`src/rtl/iob_ibex_mem_arb.sv`:
```
// Merges Ibex instruction-fetch and LSU requests onto one Ibex-protocol port and routes responses back by tag.
// Define IOB_IBEX_ARB_RR_EN for round-robin arbitration; otherwise data has fixed priority over instr.
module iob_ibex_mem_arb #(
  parameter int ADDR_W  = 32,
  parameter int DATA_W  = 32,
  parameter int MAX_OUT = 2
) (
  input  logic              clk_i,
  input  logic              rst_i,
  input  logic              instr_req_i,
  input  logic [ADDR_W-1:0] instr_addr_i,
  output logic              instr_gnt_o,
  output logic              instr_rvalid_o,
  output logic [DATA_W-1:0] instr_rdata_o,
  output logic              instr_err_o,
  input  logic              data_req_i,
  input  logic              data_we_i,
  input  logic [3:0]        data_be_i,
  input  logic [ADDR_W-1:0] data_addr_i,
  input  logic [DATA_W-1:0] data_wdata_i,
  output logic              data_gnt_o,
  output logic              data_rvalid_o,
  output logic              data_err_o,
  output logic [DATA_W-1:0] data_rdata_o,
  output logic              mem_req_o,
  output logic              mem_we_o,
  output logic [3:0]        mem_be_o,
  output logic [ADDR_W-1:0] mem_addr_o,
  output logic [DATA_W-1:0] mem_wdata_o,
  input  logic              mem_gnt_i,
  input  logic              mem_rvalid_i,
  input  logic              mem_err_i,
  input  logic [DATA_W-1:0] mem_rdata_i,
  output logic              spurious_o
);

  // Handshake: a request transfers in the cycle mem_req_o and mem_gnt_i are both high;
  // responses come back in grant order, one per mem_rvalid_i, with no back-pressure.

  localparam int PTR_W = $clog2(MAX_OUT);
  localparam int CNT_W = $clog2(MAX_OUT) + 1;
  localparam logic [CNT_W-1:0] FULL_CNT = CNT_W'(MAX_OUT);

  localparam logic SRC_INSTR = 1'b0;
  localparam logic SRC_DATA  = 1'b1;

  logic               lock_q;
  logic               lock_src_q;
  logic [CNT_W-1:0]   count_q;
  logic [PTR_W-1:0]   wr_ptr_q;
  logic [PTR_W-1:0]   rd_ptr_q;
  logic [MAX_OUT-1:0] tag_q;
  logic               spurious_q;

  logic pick_data;
  logic sel_data;
  logic sel_req;
  logic full;
  logic has_tag;
  logic fwd_req;
  logic grant;
  logic pop;
  logic head_data;

`ifdef IOB_IBEX_ARB_RR_EN
  logic rr_data_q;

  always_comb begin
    pick_data = data_req_i;
    if (instr_req_i && data_req_i) pick_data = rr_data_q;
  end

  always_ff @(posedge clk_i) begin
    if (rst_i) begin
      rr_data_q <= 1'b1;
    end else if (grant) begin
      rr_data_q <= ~sel_data;
    end
  end
`else
  always_comb begin
    pick_data = data_req_i;
  end
`endif

  always_comb begin
    sel_data  = lock_q ? lock_src_q : pick_data;
    sel_req   = sel_data ? data_req_i : instr_req_i;
    full      = (count_q == FULL_CNT);
    has_tag   = (count_q != '0);
    // A full FIFO blocks forwarding even when a pop lands in the same cycle.
    fwd_req   = !rst_i && sel_req && !full;
    grant     = fwd_req && mem_gnt_i;
    pop       = !rst_i && mem_rvalid_i && has_tag;
    head_data = tag_q[rd_ptr_q];
  end

  always_comb begin
    mem_req_o      = fwd_req;
    mem_we_o       = !rst_i && sel_data && data_we_i;
    mem_be_o       = rst_i ? 4'h0 : (sel_data ? data_be_i : 4'hF);
    mem_addr_o     = rst_i ? '0 : (sel_data ? data_addr_i : instr_addr_i);
    mem_wdata_o    = (rst_i || !sel_data) ? '0 : data_wdata_i;
    instr_gnt_o    = grant && (sel_data == SRC_INSTR);
    data_gnt_o     = grant && (sel_data == SRC_DATA);
    instr_rvalid_o = pop && (head_data == SRC_INSTR);
    data_rvalid_o  = pop && (head_data == SRC_DATA);
    instr_err_o    = instr_rvalid_o && mem_err_i;
    data_err_o     = data_rvalid_o && mem_err_i;
    instr_rdata_o  = rst_i ? '0 : mem_rdata_i;
    data_rdata_o   = rst_i ? '0 : mem_rdata_i;
    spurious_o     = spurious_q;
  end

  always_ff @(posedge clk_i) begin
    if (rst_i) begin
      lock_q     <= 1'b0;
      lock_src_q <= SRC_INSTR;
      count_q    <= '0;
      wr_ptr_q   <= '0;
      rd_ptr_q   <= '0;
      tag_q      <= '0;
      spurious_q <= 1'b0;
    end else begin
      // Hold the stalled selection so address, data and source stay stable.
      if (fwd_req && !mem_gnt_i) begin
        lock_q     <= 1'b1;
        lock_src_q <= sel_data;
      end else if (grant) begin
        lock_q <= 1'b0;
      end
      if (grant) begin
        tag_q[wr_ptr_q] <= sel_data;
        wr_ptr_q        <= wr_ptr_q + 1'b1;
      end
      if (pop) rd_ptr_q <= rd_ptr_q + 1'b1;
      case ({grant, pop})
        2'b10:   count_q <= count_q + 1'b1;
        2'b01:   count_q <= count_q - 1'b1;
        default: count_q <= count_q;
      endcase
      spurious_q <= mem_rvalid_i && !has_tag;
    end
  end

endmodule
```
`config.mk`:
```
export PLATFORM = asap7
export DESIGN_NAME = iob_ibex_mem_arb
export DESIGN_NICKNAME = d
export VERILOG_FILES = /design/src/rtl/iob_ibex_mem_arb.sv
export SDC_FILE = /design/constraint.sdc
export NUM_CORES = 1
export LEC_CHECK = 0
export ABC_AREA = 0
export BUFFER_PORTS_ARGS = -buffer_cell BUFx2_ASAP7_75t_R
export CORE_UTILIZATION = 29
export CORNER = BC
export CTS_CLUSTER_DIAMETER = 30
export DETAILED_ROUTE_END_ITERATION = 16
export PLACE_DENSITY = 0.75
export SLEW_MARGIN = 40
export SYNTH_ARGS = -nofsm -noshare
export SYNTH_HDL_FRONTEND = slang
export SYNTH_SLANG_ARGS = --single-unit
```
`constraint.sdc`:
```
# times in ps, capacitances in fF
create_clock -name clk_i -period 265 [get_ports clk_i]
set_input_delay 53 -clock clk_i [delete_from_list [all_inputs] [get_ports clk_i]]
set_output_delay 53 -clock clk_i [all_outputs]
set_load 10 [all_outputs]
```
==> flow_summary.toml, run 1 <==
[synth]
syn_nets = 434
synth_compound_area_frac = 0.2401
yosys.area_share.simple = 0.4828
syn_area_per_cell_um2 = 0.09685
synth_xor_area_frac = 0
yosys_warnings = 1
ys_seq_elements = 9
syn_area_um2 = 28.48
synth_fa_ha_area_frac = 0
syn_inst = 294
ys_seq_area_frac = 0.09217
synth.distinct_cells = 27
synth_comb_area_leader = "simple AND/OR/NAND/NOR gates"

[route]
m3_length_um = 467
routedWlPerCell_um = 1.900
wl_m2_um = 369
wl_m4_um = 223
first_pass_iters = 4
vias_per_cell = 5.879
drt-initial-drc-count = 89
drc = 0
ant_nets = 0
vias = 3533
wl_um = 1142

[placement]
gp_congestion = 0.6380
placed_cell_area_um2 = 47.08
portBuffers = 280
dp_hpwl_um = 1004
placed_cells = 595

[floorplan]
die_w_um = 11.91
ios = 281
rows = 36
die_h_um = 11.91
dieArea_um2 = 141.8
core_region_area_um2 = 96.05
start_util = 0.2965

[setup_path]
critPathCaptureType = "output pin"
arrival_ps = 209
cp.required_ps = 212
ff2ff_path_depth = 5
path_max_fanout = 37
timing_worst_setup_path_type = "reg -> out"
cpPeakStageDelay_ps = 48
worstPathCellList = "NOR2x1, AO21x2, BUFx6f, AND2x2, OA21x2, BUFx3"
crit_path_top_delay_cell = "DFFHQNx2"
start_kind = "flop"

[final_layout]
final_net_count = 670
mostFrequentLayoutCells = "BUFx2 (279), AND2x2 (100), OA21x2 (41), AND3x1 (41), BUFx3 (11)"
final_cells = 601
antenna_cells = 0
drive_gt1_frac = 0.8469
area_delta_synth_final_pct = 67.33
finish.utilization = 0.4961
design_area_um2 = 47.65
final_common_cell = "BUFx2"

[cts]
hold_buffers = 0
clk_pin_slew_worst_paths_ps = 14
cts_buffer_depth = 2
cts-root-buf = "BUFx2"
cts_buffers = 3
worstSkewPairLatency_ps = 29
clock-sinks = 9
cts_tree = "built"
ctsHtreeMaxLevel = 1

[pwr]
vdd_ir_drop_max_v = 0.002655
p_seq_frac = 0.120
leakage_nw = 32.97
p_clk_frac = 0.079
p_switching_uw = 268.2
powerDensity_mw_per_mm2 = 10330
p_sw_frac = 0.5447
p_int_uw = 224.1
p_comb_frac = 0.800

[sta]
setup_viol = 0
fin_skew_ps = 1.590
slew_headroom = 0.7439
fin_crit_sh = 0.9879
period_minus_slack_ps = 261.8
hold_violations = 0
fmax_ghz = 3.820
hold_ws_ps = 40.45
setup_tns_ps = 0
final_max_slew_viol_count = 0
rsz0062_at_grt = "false"
tightest_slew_ps = 81.95

[hold_path]
holdPathStages = 1
min_path_type = "reg -> reg"

[global_route]
gr-total-overflow = 0
grt_pass1_wl_um = 1659
grt_max_degree = 44
grt_pass1_vias = 3404
grtUsageTotal = 0.09079

[outcome]
outcome = "complete, no violations"

[job]
drv_cap = 0
==> per-layer routing <==
| layer | GRT usage | vias to the layer above | share of wire |
|---|---|---|---|
| M6 | 0 | 0 | 0 |
| M3 | 0.1694 | 339 | 0.41 |
| M5 | 0.03863 | 0 | 0.072 |
| M7 | 0 | - | 0 |
| M1 | - | 1410 | - |
| M4 | 0.06044 | 114 | 0.20 |
| M2 | 0.1791 | 1670 | 0.32 |
==> power by group through the flow <==
stage	combinational (mW)	sequential, mW	clock (mW)
CTS	0.393	0.0599	0.0390
floorplan	0.304	0.0592	0
finish	0.394	0.0593	0.0390
global placement	0.390	0.0612	0
global route	0.404	0.0594	0.0422
detailed placement	0.392	0.0613	0
==> worst max-delay path, delay by kind of cell (launching register included) <==
family / cells / cell delay (ps)
AOI/OAI and AO/OA: 2 / 39
buffers and inverters: 2 / 39
DFF: 1 / 48
and+or+nand+nor: 2 / 39
==> area by class of cell <==
cell class / instances / area [um2]
clock buffer: 4 / 0.2916
fill: 559 / 48.41
inverter: 12 / 0.5686
multi-input combinational: 215 / 20.59
sequential: 9 / 2.654
tap: 72 / 2.100
timing repair buffer: 289 / 21.45
==> metrics by stage <==
step	setup slack, ps	power, mW
floorplan	18.45	0.3637
global placement	27.08	0.4512
detailed placement	26.54	0.4532
CTS	3.392	0.4915
global route	1.501	0.5058
finish	3.201	0.4924
==> synth_stat cells (all sizes together) <==
master | number | area (um2)
OR2 | 1 | 0.08748
AO21 | 6 | 0.5540
AOI211 | 4 | 0.6998
AND5 | 1 | 0.1166
OAI21 | 1 | 0.1166
OR4 | 2 | 0.2041
OA211 | 4 | 0.4666
OR5 | 1 | 0.1166
OA21 | 41 | 4.184
NOR2 | 4 | 0.3499
AND4 | 2 | 0.2041
AO31 | 1 | 0.2333
NOR3 | 1 | 0.1604
AO211 | 2 | 0.4666
INV | 12 | 0.5686
AND2 | 100 | 8.748
DFFHQN | 9 | 2.624
OR3 | 2 | 0.1750
BUF | 58 | 4.695
AOI21 | 1 | 0.1166
AND3 | 41 | 3.587
==> registers in the layout, indices dropped and copies added, names as in the netlist <==
register,cells
tag_q,2
lock_q,1
rd_ptr_q,1
lock_src_q,1
spurious_o,1
count_q,2
wr_ptr_q,1
==> worst paths after layout <==
check / from / endpoint / slack (ps)
worst min-delay path: tag_q[1] / tag_q[1] / 40
worst min register to register: tag_q[1] / tag_q[1] / 40
worst max register to register: lock_src_q / count_q[1] / 93
worst max-delay path: lock_src_q / mem_addr_o[7] / 3
==> logic make-up after synthesis <==
logic type	after synthesis
compound gates	60
buf+inv	70
simple gates	155
flops	9
==> timing repair <==
item	in CTS	in global routing
resized for setup	2	5
endpoints found under the setup margin	5	24
setup buffers	0	2
endpoints found under the hold margin	0	0
No activity file was read; power rests on OpenSTA's default activity.
==> inputs of run 2 (changes only) <==
--- a/config.mk
+++ b/config.mk
@@ -6,12 +6,13 @@
 export NUM_CORES = 1
 export LEC_CHECK = 0
 export ABC_AREA = 0
-export BUFFER_PORTS_ARGS = -buffer_cell BUFx2_ASAP7_75t_R
 export CORE_UTILIZATION = 29
 export CORNER = BC
 export CTS_CLUSTER_DIAMETER = 30
+export CTS_CLUSTER_SIZE = 25
 export DETAILED_ROUTE_END_ITERATION = 16
-export PLACE_DENSITY = 0.75
+export DONT_BUFFER_PORTS = 1
+export PLACE_DENSITY = 0.49
 export SLEW_MARGIN = 40
 export SYNTH_ARGS = -nofsm -noshare
 export SYNTH_HDL_FRONTEND = slang
==> constraint.sdc (replaced) <==
# times in ps, capacitances in fF
create_clock -name clk_i -period 324 [get_ports clk_i]
set_input_delay 64.8 -clock clk_i [delete_from_list [all_inputs] [get_ports clk_i]]
set_output_delay 64.8 -clock clk_i [all_outputs]
set_load 10 [all_outputs]
==> run 2 against run 1 <==
  * Critical endpoint is now mem_addr_o[1]
  * Wire length down 24%
  * Highest routed layer unchanged
  * Critical path depth shrank 1
  * Largest cell class is now multi-input combinational cells
  * Clock power decreased by 19%
==> flow_summary.toml, run 2 (synthesized netlist as in run 1, its figures left out) <==
[job]
drv_cap = 0

[hold_path]
holdPathStages = 1
worstHoldStart = "rst_i"
hold_end = "tag_q[1]"
min_path_type = "in -> reg"

[placement]
portBuffers = 0
dp_hpwl_um = 750.6
gp_congestion = 0.5683

[cts]
worstSkewPairLatency_ps = 29
clock-sinks = 9
ctsHtreeMaxLevel = 1
cts_tree = "built"
cts_setup_buffers = 0
clk_pin_slew_worst_paths_ps = 14
cts-root-buf = "BUFx2"
cts_buffer_depth = 2
cts_resized = 0
cts_buffers = 3
hold_buffers = 0

[floorplan]
ios = 281
start_util = 0.2965
core_region_area_um2 = 96.05
die_h_um = 11.91
dieArea_um2 = 141.8
rows = 36
die_w_um = 11.91

[sta]
fmax_ghz = 3.386
hold_violations = 0
tightest_slew_ps = 98.08
setup_viol = 0
rsz0062_at_grt = "false"
period_minus_slack_ps = 295.3
setup_tns_ps = 0
fin_crit_sh = 0.9115
slew_headroom = 0.6935
fin_skew_ps = 1.554
final_max_slew_viol_count = 0

[route]
drc = 0
ant_nets = 0
drt-initial-drc-count = 27
vias_per_cell = 7.273
first_pass_iters = 3
wl_um = 865
routedWlPerCell_um = 2.653
vias = 2371

[outcome]
outcome = "complete, no violations"

[final_layout]
drive_gt1_frac = 0.6732
finish.utilization = 0.2876
mostFrequentLayoutCells = "AND2x2 (100), OA21x2 (41), AND3x1 (41), INVx1 (10), BUFx3 (10)"
final_net_count = 395
final_common_cell = "AND2x2"
antenna_cells = 0
reg_top3 = "count_q x2, tag_q x2"
area_delta_synth_final_pct = -2.971

[setup_path]
r2r_start = "lock_q"
ff2ff_path_depth = 5
critPathTopFamily = "compound AO/OA/AOI/OAI gates"
arrival_ps = 231
rrSetupSlack_ps = 132
r2r-end = "lock_src_q"
timing_worst_setup_path_type = "reg -> out"
crit_path_top_delay_cell = "DFFHQNx1"
cp.required_ps = 259
start_kind = "flop"
critPathBufInv = 1
critPathCaptureType = "output pin"
cpPeakStageDelay_ps = 55
worstPathCellList = "NOR2x1, AO21x2, BUFx6f, AND2x2, OA21x2"
path_max_fanout = 30

[global_route]
grt_pass1_wl_um = 1216
grtUsageTotal = 0.06711
grt_max_degree = 58
grt_pass1_vias = 2420
gr-total-overflow = 0

[pwr]
vdd_ir_drop_max_v = 0.002652
leakage_nw = 20.33
powerDensity_mw_per_mm2 = 11600
## run 2: cell count changes in the layout (fill, tap and decap cells not counted), sizes merged
| cell | change |
|---|---|
| BUF | -275 |
## run 2: worst max path at each step
stage                start                to  slack [ps]  cells past startpoint
finish              lock_q     mem_addr_o[1]          29                      5
global route        lock_q     mem_addr_o[1]          20                      5
CTS                 lock_q    mem_addr_o[10]          33                      5
detailed placement  lock_q    mem_addr_o[10]          64                      5
global placement    lock_q    mem_addr_o[10]          67                      5
floorplan            rst_i  instr_rdata_o[2]          54                      6
## run 2: final cells by class
type | instances | area (um2)
Multi-Input combinational cell | 215 | 20.59
Timing Repair Buffer | 14 | 1.458
Sequential cell | 9 | 2.624
Inverter | 12 | 0.5686
Tap cell | 72 | 2.100
Fill cell | 457 | 68.42
Clock buffer | 4 | 0.2916
## run 2: stage by stage
step / area [um2] / setup WS [ps] / power [mW] / hold slack, ps / instances
CTS: 27.63 / 33.49 / 0.3219 / 30.22 / 326
floorplan: 28.47 / 53.85 / 0.2975 / 38.29 / 294
global route: 27.63 / 20.17 / 0.3295 / 28.87 / 326
global placement: 27.34 / 66.86 / 0.2906 / 39.84 / 322
finish: 27.63 / 28.67 / 0.3205 / 30.62 / 326
detailed placement: 27.34 / 64.18 / 0.2910 / 39.53 / 322
## run 2: routing by layer
layer  routed length (um)  up-vias  track usage
M5                     88        0      0.04163
M3                    323      305       0.1131
M2                    263     1069       0.1231
M7                      0        -            0
M4                    189      137      0.05813
M6                      0        0            0
M1                      -      860            -
## run 2: power breakdown
part | internal (mW) | total (mW) | switching, mW
Clock | 0.0163 | 0.0317 | 0.0153
Sequential | 0.0454 | 0.0488 | 0.00340
Combinational | 0.0614 | 0.240 | 0.179
==> inputs of run 3 (changes only) <==
--- a/config.mk
+++ b/config.mk
@@ -12,7 +12,7 @@
 export CTS_CLUSTER_SIZE = 25
 export DETAILED_ROUTE_END_ITERATION = 16
 export DONT_BUFFER_PORTS = 1
-export PLACE_DENSITY = 0.49
+export PLACE_DENSITY = 0.5
 export SLEW_MARGIN = 40
 export SYNTH_ARGS = -nofsm -noshare
 export SYNTH_HDL_FRONTEND = slang
==> constraint.sdc (replaced) <==
# times in ps, capacitances in fF
create_clock -name clk_i -period 260 [get_ports clk_i]
set_input_delay 52 -clock clk_i [delete_from_list [all_inputs] [get_ports clk_i]]
set_output_delay 52 -clock clk_i [all_outputs]
set_load 10 [all_outputs]
==> run 3 against run 2 <==
  * Cell count increased by 24%
  * Wire length increased by 7.7%
  * Clock skew increased by 0.23 ps
  * Die area unchanged
  * Critical path type unchanged
  * Register-to-register slack got worse by 50 ps
  * Critical path depth unchanged
  * Setup slack got worse by 23 ps
  * Via count increased by 12%
  * Power increased by 46%
==> flow_summary.toml, run 3 (synthesized netlist as in run 1, its figures left out) <==
[outcome]
outcome = "complete, no violations"

[cts]
clk_pin_slew_worst_paths_ps = 14
ctsHtreeMaxLevel = 1
cts_buffers = 3
worstSkewPairLatency_ps = 29
cts_tree = "built"
clock-sinks = 9
cts-root-buf = "BUFx2"
cts_buffer_depth = 2

[final_layout]
reg_top3 = "count_q x2, tag_q x2"
mostFrequentLayoutCells = "AND2x2 (100), BUFx6f (86), OA21x2 (41), AND3x1 (41), INVx1 (10)"
n_fill_cell = 454
drive_gt1_frac = 0.7560
final_common_cell = "AND2x2"
final_net_count = 473
antenna_cells = 0
multi_input_comb_area_um2 = 20.59
area_delta_synth_final_pct = 38.40
seqCellArea_um2 = 2.654

[sta]
tightest_slew_ps = 72.57
fmax_ghz = 3.939
slew_headroom = 0.7732
period_minus_slack_ps = 253.9
final_max_slew_viol_count = 0
setup_tns_ps = 0
fin_crit_sh = 0.9764
hold_violations = 0
rsz0062_at_grt = "false"
fin_ws_ps = 6.136
fin_skew_ps = 1.787
setup_viol = 0

[floorplan]
die_w_um = 11.91
die_h_um = 11.91
ios = 281
start_util = 0.2965
rows = 36
core_region_area_um2 = 96.05
dieArea_um2 = 141.8

[route]
vias_per_cell = 6.559
vias = 2650
routedWlPerCell_um = 2.307
drt-initial-drc-count = 70
drc = 0
ant_nets = 0
wl_um = 932
first_pass_iters = 3

[pwr]
vdd_ir_drop_max_v = 0.003077
leakage_nw = 32.57
powerDensity_mw_per_mm2 = 11870

[setup_path]
critPathBufInv = 1
critPathTopFamily = "compound AO/OA/AOI/OAI gates"
path_max_fanout = 32
cp.required_ps = 208
timing_worst_setup_path_type = "reg -> out"
arrival_ps = 202
crit_path_top_delay_cell = "DFFHQNx2"
cpPeakStageDelay_ps = 50
worstPathCellList = "NOR2x1, AO21x2, BUFx10, AND2x2, OA21x2"
critPathCaptureType = "output pin"
start_kind = "flop"

[job]
drv_cap = 0

[placement]
portBuffers = 0
gp_congestion = 0.5783
dp_worst_setup_slack_ps = 27.24
dp_hpwl_um = 828.9

[hold_path]
min_path_type = "in -> reg"

[global_route]
grt_max_degree = 47
grtUsageTotal = 0.07284
grt_pass1_wl_um = 1338
grt_pass1_vias = 2705
gr-total-overflow = 0
run 3: cell types whose count changed in the layout (fill, tap and decap cells not counted), sizes merged:
| cell | delta |
|---|---|
| BUF | +78 |
run 3: stage by stage:
| stage | std cells | power (mW) | utilization | area [um2] | hold slack, ps |
|---|---|---|---|---|---|
| global placement | 398 | 0.4274 | 0.4042 | 38.83 | 40.52 |
| CTS | 402 | 0.4680 | 0.4082 | 39.21 | 16.79 |
| floorplan | 294 | 0.3707 | - | 28.47 | 38.29 |
| finish | 404 | 0.4678 | 0.4103 | 39.41 | 16.46 |
| global route | 404 | 0.4786 | 0.4103 | 39.41 | 15.65 |
| detailed placement | 398 | 0.4291 | 0.4042 | 38.83 | 40.64 |
run 3: cell type report:
| class | count | share of cell area |
|---|---|---|
| well taps | 72 | 0.05327 |
| flip-flops and latches | 9 | 0.06733 |
| repair buffers | 92 | 0.3352 |
| multi-input cells | 215 | 0.5224 |
| inverters | 12 | 0.01443 |
| clock buffers | 4 | 0.007399 |
run 3: metal layers:
| metal | part of all wire | GRT usage | wire length (um) |
|---|---|---|---|
| M2 | 0.29 | 0.1208 | 267 |
| M3 | 0.39 | 0.1304 | 364 |
| M4 | 0.21 | 0.06680 | 195 |
| M5 | 0.11 | 0.04582 | 105 |
| M6 | 0 | 0 | 0 |
| M7 | 0 | 0 | 0 |
run 3: where the power goes:
group	total (mW)	internal, mW	switching, mW
Clock	0.0392	0.0203	0.0188
Combinational	0.368	0.132	0.236
Sequential	0.0608	0.0569	0.00390
Total	0.468	0.209	0.259
run 3: what timing repair did:
action | 4_1_cts | 5_1_grt
setup buffers | 0 | 2
resized for setup | 3 | 2
setup endpoints to repair | 32 | 32
hold buffers | 0 | 0
run 3: final timing paths:
path                            startpoint             end  slack [ps]  depth (start not counted)
worst max-delay path            lock_src_q  mem_addr_o[31]           6                          5
worst min-delay path                 rst_i        tag_q[1]          16                          1
worst max register to register  lock_src_q        tag_q[0]          82                          5
worst min register to register    tag_q[1]        tag_q[1]          40                          1
run 3: worst reg2reg max path: cells and delay by family, from the launching register on:
kind | cells | stage delay (ps)
AO/OA/AOI/OAI | 2 | 52
AND/OR/NAND/NOR | 2 | 51
flip-flops | 1 | 50
buffers and inverters | 1 | 23
